[src/rtl/cache_data_store.sv]
// cache_data_store
//   Instruction cache data array: 2 lines x 2 ways x 8 words x 8 bits, with one
//   valid bit per line/way. A sequencer fills a way with eight in-order word writes.
//   A small fill FSM checks that sequence, sets the way's valid bit once the fill
//   completes and raises a sticky error flag on any protocol violation.
//
// Ports
//   clk            in   system clock, rising edge
//   sync_reset     in   synchronous active-high reset
//   cache_wren     in   fill write strobe
//   cache_wrline   in   fill line index
//   cache_wrentry  in   fill way index
//   cache_wroffset in   fill word offset [2:0]
//   rom_data       in   fill data [7:0]
//   cache_rdline   in   read line index
//   cache_rdentry  in   read way index
//   cache_rdoffset in   read word offset [2:0]
//   pm_data        out  read data [7:0] (combinational, forwarded, 0 when invalid)
//   rd_valid       out  valid bit of the addressed line/way
//   fill_active    out  fill FSM in FILL
//   fill_done      out  one-cycle pulse after the eighth word
//   fill_err       out  sticky protocol-violation flag
module cache_data_store (
    input  logic       clk,
    input  logic       sync_reset,
    input  logic       cache_wren,
    input  logic       cache_wrline,
    input  logic       cache_wrentry,
    input  logic [2:0] cache_wroffset,
    input  logic [7:0] rom_data,
    input  logic       cache_rdline,
    input  logic       cache_rdentry,
    input  logic [2:0] cache_rdoffset,
    output logic [7:0] pm_data,
    output logic       rd_valid,
    output logic       fill_active,
    output logic       fill_done,
    output logic       fill_err
);

    typedef enum logic [1:0] {StIdle, StFill, StDone} state_e;

    state_e     state_q, state_d;
    logic [2:0] exp_off_q, exp_off_d;
    logic       fill_line_q, fill_line_d;
    logic       fill_way_q, fill_way_d;
    logic [3:0] valid_q, valid_d;
    logic       err_q, err_d;
    logic [7:0] mem_q [32];

    logic [4:0] wr_addr, rd_addr;
    logic [1:0] wr_way_idx, rd_way_idx, fill_idx;
    logic       fwd;

    assign wr_way_idx = {cache_wrline, cache_wrentry};
    assign rd_way_idx = {cache_rdline, cache_rdentry};
    assign fill_idx   = {fill_line_q, fill_way_q};
    assign wr_addr    = {wr_way_idx, cache_wroffset};
    assign rd_addr    = {rd_way_idx, cache_rdoffset};

    always_comb begin
        state_d     = state_q;
        exp_off_d   = exp_off_q;
        fill_line_d = fill_line_q;
        fill_way_d  = fill_way_q;
        valid_d     = valid_q;
        err_d       = err_q;
        unique case (state_q)
            // DONE lasts one cycle and accepts new writes exactly like IDLE, so a
            // back-to-back fill can start on the same edge that validates the old one.
            StIdle, StDone: begin
                state_d = StIdle;
                if (state_q == StDone) begin
                    valid_d[fill_idx] = 1'b1;
                end
                if (cache_wren) begin
                    if (cache_wroffset == 3'd0) begin
                        state_d     = StFill;
                        fill_line_d = cache_wrline;
                        fill_way_d  = cache_wrentry;
                        exp_off_d   = 3'd1;
                        // Applied after the DONE set: refilling the same way invalidates it.
                        valid_d[wr_way_idx] = 1'b0;
                    end else begin
                        err_d = 1'b1;
                    end
                end
            end
            StFill: begin
                if (cache_wren && cache_wroffset == exp_off_q &&
                    cache_wrline == fill_line_q && cache_wrentry == fill_way_q) begin
                    exp_off_d = exp_off_q + 3'd1;
                    if (cache_wroffset == 3'd7) begin
                        state_d = StDone;
                    end
                end else begin
                    err_d   = 1'b1;
                    state_d = StIdle;
                end
            end
            default: state_d = StIdle;
        endcase
    end

    always_ff @(posedge clk) begin
        if (sync_reset) begin
            state_q     <= StIdle;
            exp_off_q   <= 3'd0;
            fill_line_q <= 1'b0;
            fill_way_q  <= 1'b0;
            valid_q     <= 4'b0000;
            err_q       <= 1'b0;
        end else begin
            state_q     <= state_d;
            exp_off_q   <= exp_off_d;
            fill_line_q <= fill_line_d;
            fill_way_q  <= fill_way_d;
            valid_q     <= valid_d;
            err_q       <= err_d;
        end
    end

    // Data array is never cleared; the valid bits gate what is visible.
    always_ff @(posedge clk) begin
        if (!sync_reset && cache_wren) begin
            mem_q[wr_addr] <= rom_data;
        end
    end

    assign fwd = cache_wren && (wr_addr == rd_addr);

    always_comb begin
        pm_data = 8'h00;
        if (fwd) begin
            pm_data = rom_data;
        end else if (valid_q[rd_way_idx]) begin
            pm_data = mem_q[rd_addr];
        end
    end

    assign rd_valid    = valid_q[rd_way_idx];
    assign fill_active = (state_q == StFill);
    assign fill_done   = (state_q == StDone);
    assign fill_err    = err_q;

endmodule

[config.mk]
export PLATFORM = ihp-sg13g2
export DESIGN_NAME = cache_data_store
export DESIGN_NICKNAME = d
export VERILOG_FILES = /design/src/rtl/cache_data_store.sv
export SDC_FILE = /design/constraint.sdc
export NUM_CORES = 1
export LEC_CHECK = 0
export BUFFER_PORTS_ARGS = -buffer_cell sg13g2_buf_2
export CORE_MARGIN = 20
export CORE_UTILIZATION = 67
export CTS_BUF_LIST = sg13g2_buf_2 sg13g2_buf_4 sg13g2_buf_8
export DETAILED_ROUTE_END_ITERATION = 10
export HOLD_SLACK_MARGIN = 0.08
export PLACE_DENSITY = 0.89
export SKIP_LAST_GASP = 1
export SYNTH_ARGS = -nofsm -noshare
export SYNTH_HDL_FRONTEND = slang
export SYNTH_SLANG_ARGS = --single-unit
[constraint.sdc]
create_clock -name clk -period 2.75 [get_ports clk]
set_clock_uncertainty 0.15 [all_clocks]
set_input_delay 0.1375 -clock clk [delete_from_list [all_inputs] [get_ports clk]]
set_output_delay 0.1375 -clock clk [all_outputs]
set_load 0.005 [all_outputs]
==> Yosys cells after proc, flatten, opt, wreduce, memory -nomap -nowiden <==
Memories as Yosys holds them, arrays and structs flattened.
Index checks and enable logic that the tools add are counted.
{ "totals": {"reg_bits": 12, "mem_bits_rw": 256, "in_bits": 21, "wordCells": 71, "memories": 1} }
{ "op_classes": {"addsub": 1, "order_cmp": 5, "n_eq_ne": 13, "n_mux": 27, "n_bitwise": 3, "reduce_logical": 15} }
{ "memory_table": {"columns": ["name", "depth", "word_bits", "read_ports", "rd_ports_with_merged_regs", "write_ports", "line_no", "rtl"], "rows": [
  ["mem_q", 32, 8, 1, 0, 1, "49", "logic [7:0] mem_q [32];"]
]} }
{ "op_table": {"columns": ["operator", "n"], "rows": [
  ["$mux 4", 4],
  ["$mux 8", 2],
  ["$mux 1", 10],
  ["$lt 2x3->1 const B", 3],
  ["$mux 3", 3],
  ["$ne 2x2->1 const B", 4],
  ["$reduce_and 4->1", 2],
  ["$logic_and 1x1->1", 7],
  ["$pmux 3 s2", 1],
  ["$eq 5x5->1", 1],
  ["$and 4x4->4", 1],
  ["$demux 1 s2", 2],
  ["$ge 2x1->1 const B", 2],
  ["$mux 2", 2],
  ["$not 4->4", 1],
  ["$or 4x4->4", 1],
  ["$pmux 2 s2", 1],
  ["$add 3x1->3 const B", 1],
  ["$eq 3x3->1", 1],
  ["$eq 3x3->1 const B", 1],
  ["$logic_not 3->1", 1],
  ["$ne 3x2->1 const B", 1],
  ["$reduce_and 3->1", 1],
  ["$bmux 1 s2", 1],
  ["other kinds (9)", 10]
]} }

==> Longest topological paths before layout <==
Gate-level depths: netlist of the first run.
{ "logic_depth": {"depth_word": 10, "depth_mapped": 8, "depth_no_buf": 7} }

==> Worst setup path after synthesis of the first run <==
No wires, ideal clock.
{ "synth_timing": {"path_kind": "in2out", "startpoint": "input cache_rdoffset[2]", "endpoint": "output pm_data[0]", "arrival_time_ns": 1.000, "required_ns": 2.463, "path_slack_ns": 1.463, "path_stages": 7, "n_path_buf": 3, "path_cell_list": "buf_8 -> buf_8 -> buf_4 -> mux4_1 -> a221oi_1 -> a221oi_1 -> a21o_1"} }
{ "synth_via": {"elab_chain_len": 3, "word_cells_on_any_way": 5, "classes_between": "eq/ne (1); mux (2); reduce/logical (1); memory (1)"} }
{ "synth_lines": {"columns": ["item", "line_no", "rtl"], "rows": [
  ["from (decl)", "33", "input logic [2:0] cache_rdoffset,"],
  ["$mem_v2 32x8 or $eq 5x5->1 (tied branches)", null, null],
  ["$mux 8 or $logic_and 1x1->1 (tied branches)", "136, 130", null],
  ["$mux 8 *", "134", "if (fwd) begin"],
  ["to (decl)", "34", "output logic [7:0] pm_data,"]
]} }
Every way passes the cells marked *; elsewhere a longest branch is shown, timed or not.

==> Worst setup path in the final report of the first run <==
{ "layout_timing": {"startpoint": "input cache_wrentry", "endpoint": "output pm_data[6]"} }
{ "layout_via": {"elab_chain_len": 3} }
{ "layout_lines": {"columns": ["item", "line_no", "rtl"], "rows": [
  ["from (decl)", "28", "input logic cache_wrentry,"],
  ["$eq 5x5->1", "130", "assign fwd = cache_wren && (wr_addr == rd_addr);"],
  ["$logic_and 1x1->1", "130", null],
  ["$mux 8", "134", null]
]} }
Every way passes these cells.

==> results of run 1 <==
-- worst min-delay path by stage --
stage,from,end,cells past startpoint
after floorplan,valid_q[0],valid_q[0],2
after global placement,valid_q[0],valid_q[0],2
after detailed placement,valid_q[0],valid_q[0],2
after CTS,valid_q[0],valid_q[0],2
after global routing,cache_wroffset[0],state_q[0],5
final,valid_q[2],valid_q[2],2
-- registers in the layout, summed over array words and instances, names as in the netlist --
name,flops
mem_q,256
fill_err,1
valid_q,4
exp_off_q,3
state_q,2
fill_line_q,1
fill_way_q,1
-- cell usage in the layout (no fill, tap or decap), drive strengths merged, types with 7 or more instances in the layout --
cell and n:
mux2 277, nand3 7, buf 174, a21oi 14, o21ai 20, nand2b 15, dlygate4sd3 15, nor2b 10
nor2 40, nand2 25, tiehi 268, nor3 12, and2 8, mux4 63, dfrbpq 268, inv 12
a221oi 11
-- final cells by class --
class / count / area (um^2)
Sequential cell: 268 / 13100
Multi-Input combinational cell: 533 / 9250
Fill cell: 1176 / 7180
Tie cell: 268 / 1950
Timing Repair Buffer: 140 / 1230
Clock buffer: 49 / 1160
Inverter: 11 / 59.9
Clock inverter: 1 / 10.9
-- Yosys cell counts, drive strengths merged, types with 2 or more instances --
master / number / area, um^2
mux2: 277 / 5030
dfrbpq: 268 / 13100
buf: 101 / 1170
mux4: 63 / 2400
nor2: 40 / 294
nand2: 25 / 181
o21ai: 20 / 181
nand2b: 15 / 136
a21oi: 14 / 127
nor3: 12 / 109
a221oi: 11 / 160
inv: 11 / 59.9
nor2b: 10 / 94.3
and2: 8 / 72.6
nand3: 7 / 63.5
xnor2: 6 / 87.1
a21o: 5 / 63.5
nand3b: 4 / 50.8
nor4: 4 / 54.4
xor2: 4 / 58.1
or2: 2 / 18.1
-- power by group through the flow --
stage               sequential (W)  combinational (W)  clock, W
floorplan                  0.00608           0.000636         0
global placement           0.00615           0.000730         0
detailed placement         0.00616           0.000754         0
CTS                        0.00611           0.000776   0.00230
global route               0.00615           0.000853   0.00245
finish                     0.00612           0.000797   0.00232
-- per-layer routing --
metal / wire length (um) / track usage, % / vias up
Metal2: 22700 / 28.3 / 3946
Metal4: 2100 / 0.502 / 0
Metal1: - / - / 4008
Metal3: 19200 / 17.3 / 241
Metal5: 0 / 0 / -
-- critical path, stage by stage --
cell           delay [ns]
dlygate4sd3_1        0.35
buf_2                0.11
buf_1                0.14
xnor2_1              0.13
nand4_1              0.18
o21ai_1              0.42
or4_1                0.22
nand3_1              0.11
buf_2                0.11
-- per-stage QoR --
step                utilization (%)  hold slack [ns]  instances  area [um^2]
finish                         78.9            0.153       1270        26800
detailed placement             74.7            0.131       1205        25400
global route                   78.9            0.163       1270        26800
global placement               74.7            0.130       1205        25400
CTS                            78.9            0.140       1270        26800
floorplan                         -            0.114       1181        25600
-- kinds of logic after synthesis --
kind of cell	Yosys count	synth area share (%)
flops	268	55.6
other cells	1	0.0307
buf+inv	112	5.19
compound gates	51	2.30
simple gates	132	4.82
mux	340	31.4
xor+xnor	10	0.615
==> flow_summary.json, run 1 <==
{
  "max_freq_mhz": 455,
  "p_int_w": 0.00771,
  "worstHoldPathType": "flip-flop to flip-flop",
  "cts_buffer_depth": 3,
  "hold_viol": 0,
  "insertedDiodeCount": 0,
  "synth_top_flop_cell": "dfrbpq_1",
  "worst-slew-pin-transition_ns": 0.644,
  "p_comb_share_pct": 8.6,
  "postCtsSetupBuffers": 0,
  "start_kind": "input port",
  "cts_resized": 0,
  "drv_fanout": 0,
  "status": "completed",
  "yosysSeqAreaShare_pct": 55.6,
  "arrival_ns": 1.91,
  "startpoint": "cache_wrentry",
  "die_w_um": 228,
  "die_area_um2": 51900,
  "num_vias": 8195,
  "p_leak_nw": 643,
  "fin_nets": 1286,
  "crit_path_end_kind": "primary output",
  "critPathMaxFanout": 6,
  "ff2ff_setup_slack_ns": 0.89,
  "reg2reg_to": "fill_way_q",
  "root_buffer": "buf_8",
  "switchingPower_w": 0.00152,
  "ir_worst_vdd_uv": 3100,
  "design_power_total_w": 0.00923,
  "cp-endpoint": "pm_data[6]",
  "fin_ws_ns": 0.551,
  "power.density_nw_per_um2": 345,
  "insertion_delay_ns": 0.28,
  "drc": 0,
  "slew_headroom_pct": 74.3,
  "die_y_um": 228,
  "syn2layout_area_growth_pct": 13.4,
  "hold_buffers": 15,
  "rsz0062_at_grt": "no",
  "cts.sinks": 268,
  "post-place-ws_ns": 0.706,
  "worstPathRequired_ns": 2.46,
  "grt_pass1_wl_um": 65900,
  "grt_usage_pct": 11.2,
  "htreeDepth": 3,
  "period_share_pct": 80.0,
  "avgSynthCellArea_um2": 25.8,
  "cts.reportedPaths.clkPinSlew_ns": 0.03,
  "start_util_pct": 69.5,
  "cts_inserted_buffers": 43,
  "place_congestion": 0.497,
  "netlist_instances": 914,
  "synth.ff_latch_count": 268,
  "wl_per_cell_um": 34.7,
  "io_buffers": 32,
  "coreArea_um2": 34000,
  "routed_wl_um": 44000,
  "rr_worst_depth": 6,
  "grt_pass1_vias": 8689,
  "reg2reg_from": "state_q[0]",
  "ioPinCount": 33,
  "seqPwrFrac_pct": 66.3,
  "drv_slew": 0,
  "drt_iter0_drc": 514,
  "cts_tree": "done",
  "fin_setup_tns_ns": 0,
  "layout_min_cycle_time_ns": 2.20,
  "clkPwrFrac_pct": 25.1,
  "yosys_warnings": 1,
  "grt_antenna_before_repair": 0,
  "path_class": "input port to primary output",
  "switching_share_pct": 16.5,
  "maxCapViolations": 0,
  "synth.distinct_cells": 35,
  "layout-drive-gt1-share_pct": 7.48,
  "drtAntennaViolNets": 0,
  "via_per_inst": 6.45,
  "setup_viol": 0,
  "rows": 48,
  "syn_area_um2": 23600,
  "globalRoute.totalOverflow": 0,
  "drtPass1Iterations": 4,
  "grt_max_degree": 9,
  "nWellTaps": 0,
  "dp_hpwl_um": 31800
}
Power figures use the tool's default switching activity.
==> run 2: changes to the inputs <==
--- a/config.mk
+++ b/config.mk
@@ -7,11 +7,11 @@
 export LEC_CHECK = 0
 export BUFFER_PORTS_ARGS = -buffer_cell sg13g2_buf_2
 export CORE_MARGIN = 20
-export CORE_UTILIZATION = 67
+export CORE_UTILIZATION = 56
 export CTS_BUF_LIST = sg13g2_buf_2 sg13g2_buf_4 sg13g2_buf_8
 export DETAILED_ROUTE_END_ITERATION = 10
 export HOLD_SLACK_MARGIN = 0.08
-export PLACE_DENSITY = 0.89
+export PLACE_DENSITY = 0.79
 export SKIP_LAST_GASP = 1
 export SYNTH_ARGS = -nofsm -noshare
 export SYNTH_HDL_FRONTEND = slang
==> constraint.sdc (replaced) <==
create_clock -name clk -period 2 [get_ports clk]
set_clock_uncertainty 0.15 [all_clocks]
set_input_delay 0.1 -clock clk [delete_from_list [all_inputs] [get_ports clk]]
set_output_delay 0.1 -clock clk [all_outputs]
set_load 0.005 [all_outputs]
==> flow_summary.json, run 2 (synthesized netlist as in run 1, its figures left out) <==
{
  "status": "completed",
  "root_buffer": "buf_8",
  "fillers": 1823,
  "drv_fanout": 0,
  "drtPass1Iterations": 5,
  "slew_headroom_pct": 86.0,
  "cts_inserted_buffers": 43,
  "maxCapViolations": 0,
  "path_class": "input port to primary output",
  "period_share_pct": 95.5,
  "max_freq_mhz": 524,
  "cts.reportedPaths.clkPinSlew_ns": 0.03,
  "dp.cells": 1225,
  "num_vias": 7824,
  "hold-path-cell-count": 5,
  "place_congestion": 0.488,
  "multi_input_area_um2": 9250,
  "insertion_delay_ns": 0.29,
  "hold_end": "state_q[0]",
  "htreeDepth": 3,
  "drc": 0,
  "die_area_um2": 60200,
  "ff2ff_setup_slack_ns": 0.43,
  "routed_wl_um": 41900,
  "fin_nets": 1306,
  "coreArea_um2": 41100,
  "via_per_inst": 6.07,
  "cts_resized": 0,
  "hold_slack_ns": 0.138,
  "final_cell_mix": "277 x mux2_1, 268 x dfrbpq_1, 268 x tiehi",
  "cts.sinks": 268,
  "largest_reg_flops": 256,
  "arrival_ns": 1.66,
  "min_from": "cache_wroffset[0]",
  "fin_setup_tns_ns": 0,
  "start_util_pct": 57.5,
  "grt_max_degree": 9,
  "reg2reg_to": "fill_err",
  "worstHoldPathType": "input port to flip-flop",
  "rr_worst_depth": 6,
  "wl_per_cell_um": 32.5,
  "grt_usage_pct": 9.15,
  "final_cells": 1290,
  "layout-drive-gt1-share_pct": 8.53,
  "hold_viol": 0,
  "layout_commonest_cell": "mux2_1",
  "reg_top3": "mem_q x256, valid_q x4, exp_off_q x3",
  "critPathMaxFanout": 6,
  "io_buffers": 32,
  "worstPathRequired_ns": 1.75,
  "grt_antenna_before_repair": 0,
  "drtAntennaViolNets": 0,
  "start_kind": "input port",
  "rsz0062_at_grt": "no",
  "crit_path_end_kind": "primary output",
  "reg2reg_from": "fill_line_q",
  "nWellTaps": 0,
  "syn2layout_area_growth_pct": 14.5,
  "layout_min_cycle_time_ns": 1.91,
  "grt_pass1_vias": 8556,
  "cts_tree": "done",
  "ioPinCount": 33,
  "largest_register": "mem_q",
  "rows": 53,
  "insertedDiodeCount": 0,
  "die_y_um": 245,
  "regArea_um2": 13100,
  "die_w_um": 245,
  "dp_hpwl_um": 31500,
  "cts_buffer_depth": 3,
  "globalRoute.totalOverflow": 0,
  "drv_slew": 0,
  "setup_viol": 0,
  "drt_iter0_drc": 420,
  "worst-slew-pin-transition_ns": 0.350,
  "grt_pass1_wl_um": 62900,
  "ir_worst_vdd_uv": 6270,
  "power.density_nw_per_um2": 467,
  "p_leak_nw": 1050
}
run 2: worst max-delay path, stage by stage:
cell,delay (ns)
dlygate4sd3_1,0.36
buf_2,0.10
buf_1,0.13
xnor2_1,0.13
and2_1,0.09
a21oi_1,0.28
o21ai_1,0.11
o21ai_1,0.22
buf_2,0.14
run 2: how the worst max path moves through the flow:
stage	from	endpoint	slack, ns	depth (start not counted)
after floorplan	cache_rdoffset[2]	pm_data[0]	0.79	7
after global placement	cache_rdoffset[0]	pm_data[4]	0.31	8
after detailed placement	cache_rdoffset[2]	pm_data[6]	0.29	8
after CTS	cache_wrline	pm_data[6]	0.03	9
after global routing	cache_wrline	pm_data[7]	0.04	9
final	cache_wrline	pm_data[2]	0.09	9
run 2: metal layers:
metal	track usage, %	vias up	wire length, um
Metal1	-	4067	-
Metal2	22.0	3568	21400
Metal3	14.9	183	19000
Metal4	0.418	6	1450
Metal5	0	-	22
run 2: cell type report:
type / instances / area share [%]
Sequential cell: 268 / 48.5
Multi-Input combinational cell: 533 / 34.2
Tie cell: 268 / 7.19
Timing Repair Buffer: 160 / 5.53
Clock buffer: 49 / 4.27
Inverter: 11 / 0.221
Clock inverter: 1 / 0.0402
run 2: report_power, final:
part | total [W] | internal [W] | switching, W
logic | 0.00112 | 0.000658 | 0.000457
clock network | 0.00314 | 0.00181 | 0.00133
registers | 0.00839 | 0.00815 | 0.000240
total | 0.0126 | 0.0106 | 0.00203
run 2: stage by stage:
step / cell area (um^2) / setup slack (ns) / util [%] / power (W)
floorplan: 25600 / 0.788 / - / 0.00923
global placement: 25700 / 0.315 / 62.5 / 0.00950
detailed placement: 25700 / 0.286 / 62.5 / 0.00953
CTS: 27000 / 0.0331 / 65.8 / 0.0126
global route: 27100 / 0.0363 / 65.9 / 0.0130
finish: 27100 / 0.0905 / 65.9 / 0.0126
run 2: what timing repair did:
action	in CTS	in global routing
endpoints found under the setup margin	0	2
hold endpoints to repair	50	0
hold buffers	13	0
setup buffers	0	2
